## src/rtl/accel_csr_responder.sv

```systemverilog
// CSR responder for one accelerator register window: base registers, start kick, job tracking with timeout.
// Optional interrupt output is enabled by defining ACCEL_IRQ_EN.
module accel_csr_responder #(
    parameter int                ADDR_W   = 19,
    parameter int                DATA_W   = 19,
    parameter logic [ADDR_W-1:0] BASE     = 19'h70000,
    parameter int                WIN_BITS = 3,
    parameter int                TIMEOUT  = 4096
) (
    input  logic              clk,
    input  logic              rst_n,
    input  logic              bus_valid,
    input  logic              bus_write,
    input  logic [ADDR_W-1:0] bus_addr,
    input  logic [DATA_W-1:0] bus_wdata,
    output logic [DATA_W-1:0] bus_rdata,
    output logic              acc_start,
    output logic [ADDR_W-1:0] acc_in_base,
    output logic [ADDR_W-1:0] acc_out_base,
    input  logic              acc_done,
    output logic              irq
);

    localparam int CNT_W = $clog2(TIMEOUT + 1);

    localparam logic [WIN_BITS-1:0] OFF_CTRL   = WIN_BITS'(0);
    localparam logic [WIN_BITS-1:0] OFF_STATUS = WIN_BITS'(1);
    localparam logic [WIN_BITS-1:0] OFF_IN     = WIN_BITS'(2);
    localparam logic [WIN_BITS-1:0] OFF_OUT    = WIN_BITS'(3);
    localparam logic [WIN_BITS-1:0] OFF_CYCLES = WIN_BITS'(4);

    localparam logic [CNT_W-1:0] CNT_ONE  = CNT_W'(1);
    localparam logic [CNT_W-1:0] CNT_LAST = CNT_W'(TIMEOUT - 1);
    localparam logic [CNT_W-1:0] CNT_MAX  = CNT_W'(TIMEOUT);

    typedef enum logic [1:0] {
        S_IDLE  = 2'd0,
        S_START = 2'd1,
        S_RUN   = 2'd2,
        S_DONE  = 2'd3
    } state_t;

    state_t            state_q, state_d;
    logic [CNT_W-1:0]  cnt_q, cnt_d;
    logic [CNT_W-1:0]  cycles_q, cycles_d;
    logic [ADDR_W-1:0] in_base_q, in_base_d;
    logic [ADDR_W-1:0] out_base_q, out_base_d;
    logic              cmd_err_q, cmd_err_d;
    logic              timeout_q, timeout_d;
    logic              acc_start_q, acc_start_d;
`ifdef ACCEL_IRQ_EN
    logic              irq_en_q, irq_en_d;
    logic              irq_q, irq_d;
`endif

    logic                sel, wr, rd, start_wr, busy, done;
    logic [WIN_BITS-1:0] off;
    logic [ADDR_W-1:0]   wdata_a;
    logic [DATA_W-1:0]   status_v, ctrl_v, in_v, out_v, cycles_v;

    // Zero-extend or truncate between bus data and address widths without width warnings.
    logic [ADDR_W+DATA_W-1:0] wdata_ext, in_ext, out_ext;
    logic [CNT_W+DATA_W-1:0]  cyc_ext;

    assign sel      = bus_valid && (bus_addr[ADDR_W-1:WIN_BITS] == BASE[ADDR_W-1:WIN_BITS]);
    assign off      = bus_addr[WIN_BITS-1:0];
    assign wr       = sel && bus_write;
    assign rd       = sel && !bus_write;
    assign start_wr = wr && (off == OFF_CTRL) && bus_wdata[0];
    assign busy     = (state_q == S_START) || (state_q == S_RUN);
    assign done     = (state_q == S_DONE);

    assign wdata_ext = {{ADDR_W{1'b0}}, bus_wdata};
    assign wdata_a   = wdata_ext[ADDR_W-1:0];
    assign in_ext    = {{DATA_W{1'b0}}, in_base_q};
    assign out_ext   = {{DATA_W{1'b0}}, out_base_q};
    assign cyc_ext   = {{DATA_W{1'b0}}, cycles_q};
    assign in_v      = in_ext[DATA_W-1:0];
    assign out_v     = out_ext[DATA_W-1:0];
    assign cycles_v  = cyc_ext[DATA_W-1:0];

    always_comb begin
        status_v    = '0;
        status_v[0] = done;
        status_v[1] = busy;
        status_v[2] = cmd_err_q;
        status_v[3] = timeout_q;
        ctrl_v      = '0;
`ifdef ACCEL_IRQ_EN
        ctrl_v[1]   = irq_en_q;
`endif
    end

    always_comb begin
        bus_rdata = '0;
        if (rd) begin
            case (off)
                OFF_CTRL:   bus_rdata = ctrl_v;
                OFF_STATUS: bus_rdata = status_v;
                OFF_IN:     bus_rdata = in_v;
                OFF_OUT:    bus_rdata = out_v;
                OFF_CYCLES: bus_rdata = cycles_v;
                default:    bus_rdata = '0;
            endcase
        end
    end

    always_comb begin
        state_d     = state_q;
        cnt_d       = cnt_q;
        cycles_d    = cycles_q;
        in_base_d   = in_base_q;
        out_base_d  = out_base_q;
        cmd_err_d   = cmd_err_q;
        timeout_d   = timeout_q;
        acc_start_d = 1'b0;
`ifdef ACCEL_IRQ_EN
        irq_en_d    = irq_en_q;
        irq_d       = 1'b0;
`endif

        // Clears are applied first so that any error set below in the same cycle wins.
        if (wr && off == OFF_STATUS) begin
            if (bus_wdata[2]) cmd_err_d = 1'b0;
            if (bus_wdata[3]) timeout_d = 1'b0;
        end
        if (wr && off == OFF_IN) begin
            if (busy) cmd_err_d = 1'b1;
            else      in_base_d = wdata_a;
        end
        if (wr && off == OFF_OUT) begin
            if (busy) cmd_err_d  = 1'b1;
            else      out_base_d = wdata_a;
        end
`ifdef ACCEL_IRQ_EN
        if (wr && off == OFF_CTRL) irq_en_d = bus_wdata[1];
`endif

        case (state_q)
            S_IDLE, S_DONE: begin
                if (start_wr) begin
                    state_d     = S_START;
                    acc_start_d = 1'b1;
                    cnt_d       = '0;
                end
            end
            S_START: begin
                if (start_wr) cmd_err_d = 1'b1;
                if (acc_done) begin
                    state_d  = S_DONE;
                    cycles_d = '0;
                end else begin
                    state_d  = S_RUN;
                end
            end
            S_RUN: begin
                if (start_wr) cmd_err_d = 1'b1;
                if (acc_done) begin
                    state_d  = S_DONE;
                    cycles_d = cnt_q + CNT_ONE;
                end else if (cnt_q == CNT_LAST) begin
                    state_d   = S_DONE;
                    timeout_d = 1'b1;
                    cycles_d  = CNT_MAX;
                end else if (cnt_q != CNT_MAX) begin
                    cnt_d = cnt_q + CNT_ONE;
                end
            end
            default: state_d = S_IDLE;
        endcase

`ifdef ACCEL_IRQ_EN
        irq_d = irq_en_d && (state_q == S_DONE) && !start_wr;
`endif
    end

    always_ff @(posedge clk or negedge rst_n) begin
        if (!rst_n) begin
            state_q     <= S_IDLE;
            cnt_q       <= '0;
            cycles_q    <= '0;
            in_base_q   <= '0;
            out_base_q  <= '0;
            cmd_err_q   <= 1'b0;
            timeout_q   <= 1'b0;
            acc_start_q <= 1'b0;
`ifdef ACCEL_IRQ_EN
            irq_en_q    <= 1'b0;
            irq_q       <= 1'b0;
`endif
        end else begin
            state_q     <= state_d;
            cnt_q       <= cnt_d;
            cycles_q    <= cycles_d;
            in_base_q   <= in_base_d;
            out_base_q  <= out_base_d;
            cmd_err_q   <= cmd_err_d;
            timeout_q   <= timeout_d;
            acc_start_q <= acc_start_d;
`ifdef ACCEL_IRQ_EN
            irq_en_q    <= irq_en_d;
            irq_q       <= irq_d;
`endif
        end
    end

    assign acc_start    = acc_start_q;
    assign acc_in_base  = in_base_q;
    assign acc_out_base = out_base_q;
`ifdef ACCEL_IRQ_EN
    assign irq = irq_q;
`else
    assign irq = 1'b0;
`endif

endmodule
```

## config.mk

```make
export PLATFORM = ihp-sg13g2
export DESIGN_NAME = accel_csr_responder
export DESIGN_NICKNAME = d
export VERILOG_FILES = /design/src/rtl/accel_csr_responder.sv
export SDC_FILE = /design/constraint.sdc
export NUM_CORES = 1
export LEC_CHECK = 0
export ABC_AREA = 1
export BUFFER_PORTS_ARGS = -buffer_cell sg13g2_buf_4
export CORE_MARGIN = 20
export CORE_UTILIZATION = 55
export CTS_BUF_LIST = sg13g2_buf_4
export DETAILED_ROUTE_END_ITERATION = 10
export PLACE_DENSITY_LB_ADDON = 0.05
export SETUP_SLACK_MARGIN = 0.1
export SKIP_CTS_REPAIR_TIMING = 1
export SYNTH_ARGS = -nofsm -noshare
export SYNTH_HDL_FRONTEND = slang
export SYNTH_SLANG_ARGS = --single-unit
```

## constraint.sdc

```tcl
create_clock -name clk -period 2.1 [get_ports clk]
set_input_delay 0.42 -clock clk [delete_from_list [all_inputs] [get_ports clk]]
set_output_delay 0.42 -clock clk [all_outputs]
set_load 0.02 [all_outputs]
```

== Word-level counts from Yosys, hierarchy flattened ==
Cells that the tools add are included.

* Bits in latches: 0
* Output and inout bits: 59
* Bits of input ports: 43
* Register bits after elaboration: 69
* RAM bits: 0
* Memories kept: 0
* Bits in read-only memories: 0
* Word-level logic and storage cells: 78

* Bitwise gates (word level): 1
* $lt $le $gt $ge: 0
* Shifts and indexed selects: 0
* Mux-type cells: 31
* Add/subtract/negate cells: 1
* Div/mod/pow operators: 0
* Reductions and logical operators: 21
* Multipliers: 0
* Equal/unequal tests: 16

{| class="wikitable"
|+ Operators with widths
! kind !! count
|-
| 13-bit two-way mux || 7
|-
| 19-bit case mux with 4 select lines || 1
|-
| 13-bit case mux with 2 select lines || 2
|-
| 19-bit two-way mux || 1
|-
| 16-bit equality test, second input constant || 1
|-
| 1-bit two-way mux || 16
|-
| 13-bit by 1-bit adder with 13-bit output, second input constant || 1
|-
| 13-bit by 12-bit equality test with 1-bit output, second input constant || 1
|-
| 13-bit inequality test, second input constant || 1
|-
| 1-bit logical AND || 8
|-
| 2-bit inequality test, second input constant || 4
|-
| 3-bit by 2-bit equality test with 1-bit output, second input constant || 2
|-
| 2-bit two-way mux || 3
|-
| 2-bit case mux with 3 select lines || 1
|-
| 2-bit AND reduction || 3
|-
| 5-bit AND reduction || 1
|-
| 2-bit equality test, second input constant || 2
|-
| 2-bit nonzero test || 2
|-
| 2-bit OR reduction || 2
|-
| 3-bit by 1-bit equality test with 1-bit output, second input constant || 1
|-
| 3-bit equality test, second input constant || 1
|-
| 3-bit logical NOT || 1
|-
| 3-bit by 2-bit inequality test with 1-bit output, second input constant || 1
|-
| 3-bit AND reduction || 1
|-
| 6 further kinds || 6
|}

== Depth between registers and ports, before layout ==
Gate-level depths: netlist of the first run.

* Word-level depth: 11
* Gate-level depth with buffers: 11
* Depth with buffers taken out: 9

== Worst setup path before layout of the first run ==
Ideal clock, no wire load.

* Path type: input -> output
* Start point: input port bus_addr[15]
* End point: output port bus_rdata[1]
* Required time: 1.680 ns
* Stages: 7
* Path buffers: 2
* Arrival time: 1.310 ns
* Setup slack: 0.370 ns
* Cell sequence: nor4_1 > and2_1 > nand3_1 > nand2b_1 > buf_1 > buf_1 > a21oi_1

* Word-level cells in the longest chain between the ends: 4

{| class="wikitable"
|+ RTL lines
! what !! line !! RTL
|-
| start: declaration || 14 || <nowiki>input logic [ADDR_W-1:0] bus_addr,</nowiki>
|-
| 16-bit equality test || 65 || <nowiki>assign sel = bus_valid && (bus_addr[ADDR_W-1:WIN_BITS] == BASE[ADDR_W-1:WIN_BITS]);</nowiki>
|-
| 1-bit logical AND || 65 ||
|-
| 1-bit logical AND || 68 || <nowiki>assign rd = sel && !bus_write;</nowiki>
|-
| 19-bit two-way mux || 96 || <nowiki>if (rd) begin</nowiki>
|-
| end: declaration || 16 || <nowiki>output logic [DATA_W-1:0] bus_rdata,</nowiki>
|}

No other way between the ends.

== Worst setup path after layout of the first run ==
* Start point: input port bus_addr[6]
* End point: output port bus_rdata[11]

The elaborated chain is that of the path after synthesis.

==> results of run 1 <==
==> power groups by stage <==
stage / Sequential (mW) / Clock (mW) / Combinational [mW]
after floorplan: 1.88 / 0 / 0.165
after global placement: 1.89 / 0 / 0.277
after detailed placement: 1.89 / 0 / 0.287
after CTS: 1.87 / 0.630 / 0.288
after global routing: 1.87 / 0.684 / 0.323
final: 1.87 / 0.621 / 0.291
==> stage by stage <==
stage,hold WS [ns],utilization [%]
finish,0.2919,76.50
CTS,0.2948,76.07
global placement,0.2840,73.26
global route,0.3060,76.50
detailed placement,0.2833,73.26
floorplan,0.2670,-
==> layout make-up <==
type,instances,share of cell area (%)
Clock buffer,17,2.953
Tie cell,1,0.08684
Sequential cell,69,40.45
Timing Repair Buffer,153,22.41
Inverter,47,3.061
Clock inverter,11,0.7165
Multi-Input combinational cell,298,30.33
==> metal layers <==
layer	part of all wire (%)	routed length (um)	vias to the layer above	GRT usage, %
Metal3	44	6354	107	14.20
Metal4	3.7	536	2	0.08525
Metal1	-	-	1809	-
Metal5	0.014	2	-	0
Metal2	53	7700	1589	24.08
==> flip-flops by register name, indices dropped and copies added, names as in the netlist <==
signal	count
timeout_q	1
cycles_q	13
state_q	2
cmd_err_q	1
acc_out_base	19
acc_in_base	19
acc_start	1
cnt_q	13
==> path summary, 6_finish.rpt <==
kind | startpoint | end | slack, ns
max | bus_addr[6] | bus_rdata[11] | 0.24
min | timeout_q$_DFF_PN0_ | timeout_q$_DFF_PN0_ | 0.29
max reg2reg | cnt_q[0]$_DFFE_PN0P_ | cycles_q[7]$_DFFE_PN0P_ | 0.31
min reg2reg | timeout_q$_DFF_PN0_ | timeout_q$_DFF_PN0_ | 0.29
max in group asynchronous | rst_n | acc_out_base[6]$_DFFE_PN0P_ | 1.20
min in group asynchronous | rst_n | acc_out_base[13]$_DFFE_PN0P_ | 0.35
==> synth_stat cells, drive strengths merged <==
library cell and instances:
nor4 6, tielo 1, a22oi 21, xor2 1, o21ai 42, buf 24
nand2b 1, and2 2, nor3 18, dfrbpq 69, nor2b 5, and4 1
nand4 5, a21o 1, inv 47, nand2 117, nand3 34, nor2 31
a21oi 13
==> logic make-up (layout without fill, tap and decap cells) <==
family                 count (synthesis)  count (layout)  synth area share, %
AND/OR/NAND/NOR                      220             220                27.87
buffers and inverters                 71             228                6.940
other                                  1               1               0.1142
AO/OA/AOI/OAI                         77              77                11.64
flip-flops                            69              69                53.20
XOR/XNOR                               1               1               0.2285
==> worst max-delay path: cells and delay by family <==
kind | cells | cell delay, ns
simple gates | 4 | 0.57
buf+inv | 4 | 0.36
compound gates | 1 | 0.09
==> results.txt, run 1 <==
The delay of the slowest cell on the worst path is 0.21 ns. The final-report max-slew violation count was 0; the share of final-layout standard cells stronger than drive strength 1 was 21.48%. The worst clock skew on the final layout came out at 0.005440 ns. On the critical path, the stage with the largest delay is an instance of nand2b_2.

The capturing element type of the critical path was an output pin. For this design the ratio of total power to cell area is 332.7 nW/um^2. Slew of the pin with the lowest slew margin: 0.3822 ns. The run gives 0 as the number of setup violations in the final report. After synthesis the cells add up to 6354 um^2. In this run, distinct cell masters in the synthesized netlist total 23. In this run, the clock network consumes 22.3% of the power. For this design the static power due to leakage is 219.0 nW. Most common cell after layout, fill and taps aside: buf_4. The logs give 0.5524 for the global placer's final weighted congestion and 10920 um^2 for the area of the placeable core.

The run finished, with violations left. Ranked by total cell area, the synthesized netlist is headed by dfrbpq_1, nand2_1, o21ai_1. 0 antenna diodes ended up in the layout. At the worst endpoint, the required time is 1.68 ns. Count of final hold-check violations: 0. The placed standard-cell area is 8003 um^2, and the internal power is 2.252 mW. Traced cell by cell, the critical path runs through buf_4 -> inv_1 -> nand4_1 -> nor4_1 -> nand3_1 -> nand2b_2 -> buf_4 -> a21oi_1 -> buf_4. Counting flops and latches in the post-synthesis netlist gives 69. The clock period could shrink to 1.862 ns. The run gives 3380 um^2 as the sequential cell area in the final layout. The overall routed net length was 14.59 mm.

The switching power share of the total was 18.99%. The worst setup path is of the in -> out kind. The worst register-to-register path has a depth of 11. After layout, the design draws a total of 2.781 mW. The via count normalized by instance count was 5.884; the combinational share of power was 10.5%. Summed over all failing endpoints, the final setup total negative slack is 0 ns. TritonCTS built the clock tree. Starting DRC count in detailed routing: 226. The library cells used most frequently in the layout, excluding fill and tap cells, are buf_4, nand2_1, dfrbpq_1.

The cell type with the highest aggregate area in the netlist was dfrbpq_1. Clock tree synthesis selected as its root buffer the cell buf_4. The number of core rows is 27. The logs give 53.20% for the sequential element share of the synthesized area and 0.006983 V for the peak supply drop. The number of max-cap violations is 0, and the tapcell count is 0. The multi-input combinational cells in the finished layout cover a total of 2535 um^2.

The checks that failed: max-fanout violations. From left edge to right edge, the die measures 147.5 um. The run gives 0.28 ns as the clock latency on the worst-skew pair.

Counting along the longest clock path gives a buffer depth of 2. The type of origin of the critical path was an input pin. Port buffering added 100 buffers.

The via count of the first global-routing pass was 3483; the final standard cell count with taps included and fillers excluded was 596. Clock-pin slew was measured on the worst setup and hold paths at 0.04 ns. The final route contains 3507 vias. The instance count along the most critical hold path came out at 2. The number of levels the H-tree was split into was 4; the final cycle utilization of the critical path was 88.67%. In the routed design, unresolved DRC markers number 0. The max-fanout violation count is 1, and the top-level port count is 102.

The vertical extent of the die came out at 147.5 um. The total CTS buffers is 17. The first global-routing pass estimated 22.86 mm of wire. The final layout net count was 630; the average footprint of a synthesized cell was 14.47 um^2.

Area added between synthesis and finish: 31.52%. The critical path's most frequent cell was buf_4. Across every metal layer, demand over resource in global routing totals 9.292%. Dividing the detail-routed wire length by the instance count gives 24.48 um. The tightest slew margin relative to the limit is 84.76%, and the area fraction of the dominant cell type after synthesis is 53.20%.

The tools report the filler cell count in the final layout as 477. For the area enclosed by the die boundary, the log shows 21750 um^2. The initial utilization of the core area, before any placement, comes to 58.16%.

The sum of net half-perimeters after detailed placement was 11.89 mm; the clock net sink count was 69. The path class of the tightest hold or removal check is reg -> reg. Summed over all nets, the switching power comes to 0.5280 mW. Of all nets on the critical path, the largest fanout is 8. The remaining global-route overflow is 0. Synthesis produced 439 cells. Before CTS, the worst setup slack after placement is 0.1165 ns. Across all setup checks in the final design, the least slack found is 0.2380 ns.

The run gives 1 as the count of yosys warnings during synthesis. In this run, placement finished with an instance count of 563. When the netlist entered floorplanning its net count stood at 482.

Entering global routing, the biggest net connects 17 pins. For this run, the top clock speed supported by timing is 537.1 MHz. The logs give 0 for the initial antenna violation count and 8357 um^2 for the final design instance area without fill.

STA puts the critical path data arrival time at 1.44 ns. Setup repair after global routing could not meet its margin everywhere. The run gives 67.2% as the register share of total power. The first TritonRoute pass finished after 7 iterations. The number of routed nets with antenna violations came out at 0.
No activity file was read; power rests on OpenSTA's default activity.
==> run 2, diff against run 1 <==
- ABC_AREA: 1 -> not set
==> results.txt, run 2 <==
The tools report the number of distinct library cell variants in the gate-level netlist after synthesis as 34 (+48%). The highest achievable clock rate is 522.1 MHz (-2.8%), and the remaining routing DRC violations is 0 (unchanged). The final reports fail on max-fanout violations. In this design, the critical path's most frequently occurring cell is buf_4.

Routed wire length per instance: 28.24 um (+15%). Clock tree synthesis selected as its root buffer the cell buf_4. The number of max-cap violations is 0 (unchanged).

The tools report the number of routed nets with antenna violations as 0 (unchanged). The worst setup path is launched from an input pin. For the largest net degree at the start of global routing, the log shows 17 (unchanged). The most numerous cell in the Yosys netlist is dfrbpq_1. The number of setup violations in the final report is 0 (unchanged), and the all-layer global routing usage is 8.898% (-0.39 points).

The worst clock skew on the final layout is 0.007852 ns (+0.002413 ns), and the share of final-layout standard cells stronger than drive strength 1 is 24.08% (+2.6 points). The logs give 544 (-8.7%) for the final standard cell count with taps included and fillers excluded and 24.01 mm (+5.0%) for the wire length of the first global-routing pass. The overall routed net length is 15.36 mm (+5.3%), and the sequential element share of the synthesized area is 46.44% (-6.8 points). The initial antenna violation count came out at 0 (unchanged). Cell type with the highest aggregate area in the netlist: dfrbpq_1. The area enclosed by the die boundary was 24040 um^2 (+11%). For the final-report max-slew violation count, the log shows 0 (unchanged). For the number of core rows, the log shows 29 (+7.4%). The required time of the critical path is 1.68 ns (about the same). The total CTS buffers is 17 (unchanged), and the total negative setup slack is 0 ns (unchanged). The path type of the worst setup path was in -> out.

The data arrival time of the critical path came out at 1.50 ns (+0.06 ns). The commonest cells after synthesis are dfrbpq_1, mux2_1, nor2_1. The top-level port count was 102 (unchanged); the clock transition time at the flip-flop clock pins of the worst setup and hold paths was 0.04 ns (about the same). Setup repair after global routing left no endpoint under its margin. The final cycle utilization of the critical path came out at 91.21% (+2.5 points).

The slowest stage of the critical path is the or4_1 cell. The die width came out at 155.0 um (+5.1%). Flop and latch count out of synthesis: 69 (unchanged).

The remaining global-route overflow was 0 (unchanged); the number of levels the H-tree was split into was 4 (unchanged). The core utilization of the finished layout is 70.90% (-5.6 points). The tools report the number of diodes added for antenna fixing as 0 (unchanged).

The starting density of the core was 57.88% (-0.28 points). For the static power due to leakage, the log shows 290.8 nW (+33%). The post-route worst hold slack was 0.3064 ns (+0.01449 ns). The critical path goes through buf_4 -> nor4_2 -> nand3b_1 -> or4_1 -> nand2b_2 -> nor2_1 -> buf_4. The via count normalized by instance count is 6.290 (+6.9%), and the length of the first detailed-routing pass in iterations is 4 (-3).

The logs give 0.004053 V (-42%) for the peak supply drop and 0.28 ns (about the same) for the clock latency on the worst-skew pair. The vertical extent of the die was 155.0 um (+5.1%). STA classifies the critical path endpoint as an output pin.

The ratio of total power to cell area was 300.1 nW/um^2 (-9.8%). The tools report the tightest slew margin relative to the limit as 83.84% (-0.92 points). For the max-fanout violation count, the log shows 1 (unchanged).

The library cells used most frequently in the layout, excluding fill and tap cells, are buf_4, dfrbpq_1, mux2_1. The tools report the count of yosys warnings during synthesis as 1 (unchanged). The number of port buffers works out to 100 (unchanged). The library cell used most frequently in the layout, excluding fill and tap cells, is buf_4. The clock net sink count was 69 (unchanged).

The area fraction of the dominant cell type after synthesis is 46.44% (-6.8 points). The delay of the slowest cell on the worst path came out at 0.29 ns (+0.08 ns). The flow ran to the end, but the final reports show violations. The area of the mapped netlist is 7279 um^2 (+15%), and the area added between synthesis and finish is 22.48%.

For the count of final hold-check violations, the log shows 0 (unchanged). The count of mapped cells out of synthesis came out at 411 (-6.4%). The via count of the routed design is 3422 (-2.4%), and the net count after synthesis is 454 (-5.8%). The sum of net half-perimeters after detailed placement was 12.45 mm (+4.7%). Via count of the first global-routing pass: 3529 (+1.3%). Final design instance area without fill: 8916 um^2 (+6.7%). For the global placer's final weighted congestion, the log shows 0.5609 (+1.5%). The final layout net count is 578 (-8.3%), and the placed standard-cell area is 8564 um^2 (+7.0%). The top flip-flop cell by instance count after synthesis was dfrbpq_1.

The slew of the pin with the lowest slew margin was 0.4053 ns (+0.02304 ns). TritonCTS built the clock tree. The area of the placeable core is 12580 um^2 (+15%), and the average footprint of a synthesized cell is 17.71 um^2 (+22%).

The biggest fanout along the worst timing path works out to 6 (-2). Worst hold-check path type: reg -> reg. The tapcell count was 0 (unchanged). After synthesis, the cell types taking the most area are dfrbpq_1, mux2_1, nor2_1. The worst-case clock buffer depth was 2 (unchanged); the starting DRC count in detailed routing was 185 (-18%). The cell count after placement was 514 (-8.7%).

The shortest period the worst path allows came out at 1.915 ns (+0.05344 ns).
run 2: changes by cell type after synthesis, sizes merged, moves of 8 or more:
cell    previous run  this run
o21ai             42        15
xnor2              0         8
and2               2        17
or4                0        10
inv               47        10
mux2               0        52
nor3              18         7
nand3             34        16
a21o               1        17
nor2              31        47
buf               24        41
nand4              5        15
nand3b             0         8
nand2            117        15
run 2: cell families after synthesis:
kind of cell | after synthesis | synth area share [%]
mux | 52 | 12.96
flops | 69 | 46.44
buf+inv | 51 | 7.553
other cells | 1 | 0.09971
compound gates | 63 | 9.215
xor+xnor | 12 | 2.393
simple gates | 163 | 21.34
run 2: critical path: cells and delay by family:
kind / cells / cell delay, ns
simple gates: 5 / 0.90
buf+inv: 2 / 0.18
run 2: power breakdown:
part           total, mW  internal, mW  switching (mW)
sequential          1.86          1.82          0.0343
clock              0.629         0.310           0.318
combinational      0.192        0.0963          0.0957
run 2: worst paths after layout:
path                                           start                           to  slack, ns  cells past startpoint
worst max-delay path                    bus_addr[13]                bus_rdata[18]       0.18                      7
worst min-delay path             cmd_err_q$_DFF_PN0_          cmd_err_q$_DFF_PN0_       0.31                      2
worst max register to register  cnt_q[6]$_DFFE_PN0P_         cnt_q[8]$_DFFE_PN0P_       0.40                      7
worst min register to register   cmd_err_q$_DFF_PN0_          cmd_err_q$_DFF_PN0_       0.31                      2
max in group asynchronous                      rst_n        cnt_q[11]$_DFFE_PN0P_       1.23                      3
min in group asynchronous                      rst_n  acc_in_base[13]$_DFFE_PN0P_       0.34                      1
run 2: cell type report:
cell class	instances	area, um^2
repair buffers	146	1794
multi-input cells	290	3373
flip-flops and latches	69	3380
clock inverters	11	59.88
fillers	583	3660
inverters	10	54.43
clock buffers	17	246.8
tie cells	1	7.258
run 2: stage by stage:
stage	setup WS, ns	power [mW]
after floorplan	0.3481	1.988
after global placement	0.1650	2.061
after detailed placement	0.1280	2.066
after CTS	0.1242	2.689
after global routing	0.08182	2.768
final	0.1846	2.676
run 2: routing by layer:
metal	track usage, %	wire length (um)	up-vias
Metal1	-	-	1769
Metal2	22.52	8123	1591
Metal3	14.08	6910	62
Metal4	0	327	0
Metal5	0	0	-
==> run 3, diff against run 2 <==
--- a/constraint.sdc
+++ b/constraint.sdc
@@ -3,2 +3,2 @@
 set_output_delay 0.42 -clock clk [all_outputs]
-set_load 0.02 [all_outputs]
+set_load 0.01 [all_outputs]
==> results.txt, run 3 (same netlist as run 2, synthesis figures left out) <==
The final layout net count was 579 (+0.17%); the overall power was 2.675 mW (about the same). The logs give 0 ns (unchanged) for the total negative setup slack and 0 (unchanged) for the number of setup violations in the final report. The tools report the sum of net half-perimeters after detailed placement as 12.55 mm (+0.79%). The most common cell after layout, fill and taps aside is buf_4.

The required time of the critical path was 1.68 ns (about the same); the clock transition time at the flip-flop clock pins of the worst setup and hold paths was 0.04 ns (about the same). The vertical extent of the die came out at 155.0 um (unchanged). The tree is rooted in a buf_4. Max-fanout violation count: 1 (unchanged). The worst setup path is launched from an input pin. The instance count along the most critical hold path was 2 (unchanged).

The worst hold path begins at cmd_err_q$_DFF_PN0_. The initial antenna violation count was 0 (unchanged). The final reports fail on max-fanout violations.

The tools report the number of max-cap violations as 0 (unchanged). The tools report the length of the first detailed-routing pass in iterations as 4 (unchanged). The data arrival time of the critical path was 1.48 ns (-0.02 ns); the combinational share of power was 7.2% (about the same).

The shortest period the worst path allows was 1.905 ns (-0.01082 ns); the number of port buffers was 100 (unchanged). The switching power of the nets was 0.4469 mW (-0.33%); the top-level port count was 102 (unchanged). The register-to-register path setup slack was 0.39 ns (about the same). The wire length of the first global-routing pass was 24.08 mm (+0.30%). The worst hold path belongs to the class reg -> reg.

For the filler cell count in the final layout, the log shows 589 (+1.0%). In this run the critical register-to-register path is captured at cnt_q[7]$_DFFE_PN0P_. The share of final-layout standard cells stronger than drive strength 1 was 24.22% (+0.14 points). The switching power share of the total came out at 16.71% (-0.046 points). The tools report the tapcell count as 0 (unchanged). The die width is 155.0 um (unchanged). The number of routed nets with antenna violations is 0 (unchanged), and the worst reg-to-reg path cell count is 7 (unchanged).

The area enclosed by the die boundary was 24040 um^2 (unchanged). The tools report the tightest slew margin relative to the limit as 83.16% (-0.67 points). Register share of total power: 69.4% (about the same). Peak supply drop: 0.003682 V (-9.2%). The tools report the static power due to leakage as 288.2 nW (-0.89%). TritonCTS built the clock tree. The run gives 4 (unchanged) as the number of levels the H-tree was split into. The run finished, with violations left. For the final-report max-slew violation count, the log shows 0 (unchanged). The starting DRC count in detailed routing is 223 (+21%), and the all-layer global routing usage is 8.915% (+0.017 points). Path type of the worst setup path: in -> out. Critical register-to-register path startpoint: cnt_q[6]$_DFFE_PN0P_. The final cycle utilization of the critical path is 90.69% (-0.52 points), and the number of diodes added for antenna fixing is 0 (unchanged). The via count of the first global-routing pass was 3576 (+1.3%); the worst-case clock buffer depth was 2 (unchanged). The logs give 3439 (+0.50%) for the via count of the routed design and 0.5600 (-0.16%) for the global placer's final weighted congestion. Setup repair after global routing left no endpoint under its margin.

The routed wire length per instance came out at 28.56 um (+1.1%). The via count normalized by instance count was 6.310 (+0.31%); the slew of the pin with the lowest slew margin was 0.4222 ns (+0.01690 ns). In the layout the commonest cells are buf_4, dfrbpq_1, mux2_1.

The tools report the highest achievable clock rate as 525.0 MHz (+0.57%). The capturing element type of the critical path was an output pin. The clock latency on the worst-skew pair was 0.28 ns (about the same); the overall routed net length was 15.56 mm (+1.3%). The biggest fanout along the worst timing path was 6 (unchanged); the worst clock skew on the final layout was 0.007932 ns (+0.00007913 ns). The clock net sink count is 69 (unchanged), and the largest net degree at the start of global routing is 17 (unchanged). For the proportion of power drawn by the clock network, the log shows 23.4% (about the same). The path with the worst hold slack has its endpoint at cmd_err_q$_DFF_PN0_. The count of final hold-check violations was 0 (unchanged).

For the number of core rows, the log shows 29 (unchanged). The area added between synthesis and finish is 22.63%, and the starting density of the core is 57.88% (unchanged). Area of the placeable core: 12580 um^2 (unchanged).

The ratio of total power to cell area works out to 299.6 nW/um^2 (-0.17%). The total CTS buffers is 17 (unchanged). The remaining routing DRC violations was 0 (unchanged).

The internal power is 2.227 mW (about the same). The remaining global-route overflow came out at 0 (unchanged).
## run 3: changes by cell type in the layout (fill, tap and decap cells not counted), sizes merged
| cell | previous run | this run |
|---|---|---|
| buf | 163 | 164 |
## run 3: per-stage QoR
stage / utilization [%] / setup WS (ns) / hold WS, ns / std cells / area [um^2]
6_report: 70.99 / 0.1954 / 0.3069 / 545 / 8927
2_1_floorplan: - / 0.4017 / 0.2706 / 411 / 7279
5_1_grt: 70.99 / 0.1069 / 0.2991 / 545 / 8927
4_1_cts: 70.54 / 0.1160 / 0.3044 / 542 / 8871
3_3_place_gp: 68.10 / 0.1663 / 0.2849 / 514 / 8564
3_5_place_dp: 68.10 / 0.1188 / 0.2922 / 514 / 8564
## run 3: cell type report
type	instances	area [um^2]	share of cell area [%]
Multi-Input combinational cell	290	3377	37.83
Clock buffer	17	246.8	2.764
Inverter	10	54.43	0.6098
Tie cell	1	7.258	0.08130
Sequential cell	69	3380	37.87
Timing Repair Buffer	147	1802	20.18
Clock inverter	11	59.88	0.6707
## run 3: worst max-delay path, cell delays in order
cell and delay, ns:
buf_4 0.06, nor4_2 0.14, nand3b_1 0.13, or4_1 0.29, nand2b_2 0.23, nor2_1 0.11, buf_4 0.11
## run 3: worst max path at each step
stage	from	endpoint	slack (ns)	depth (start not counted)
after CTS	bus_addr[13]	bus_rdata[16]	0.12	7
after global placement	bus_addr[13]	bus_rdata[17]	0.17	7
after global routing	bus_addr[13]	bus_rdata[16]	0.11	7
after detailed placement	bus_addr[13]	bus_rdata[16]	0.12	7
after floorplan	bus_addr[0]	bus_rdata[10]	0.40	6
final	bus_addr[13]	bus_rdata[15]	0.20	7
## run 3: metal layers
| layer | vias to the layer above | track usage [%] | wire length (um) |
|---|---|---|---|
| Metal1 | 1770 | - | - |
| Metal4 | 2 | 0 | 354 |
| Metal3 | 81 | 14.26 | 6956 |
| Metal5 | - | 0 | 18 |
| Metal2 | 1586 | 22.37 | 8233 |
## run 3: power groups by stage
stage / Combinational, mW / Clock, mW / Sequential, mW
finish: 0.193 / 0.626 / 1.86
global route: 0.208 / 0.686 / 1.86
CTS: 0.191 / 0.640 / 1.85
detailed placement: 0.190 / 0 / 1.88
global placement: 0.186 / 0 / 1.87
floorplan: 0.134 / 0 / 1.85
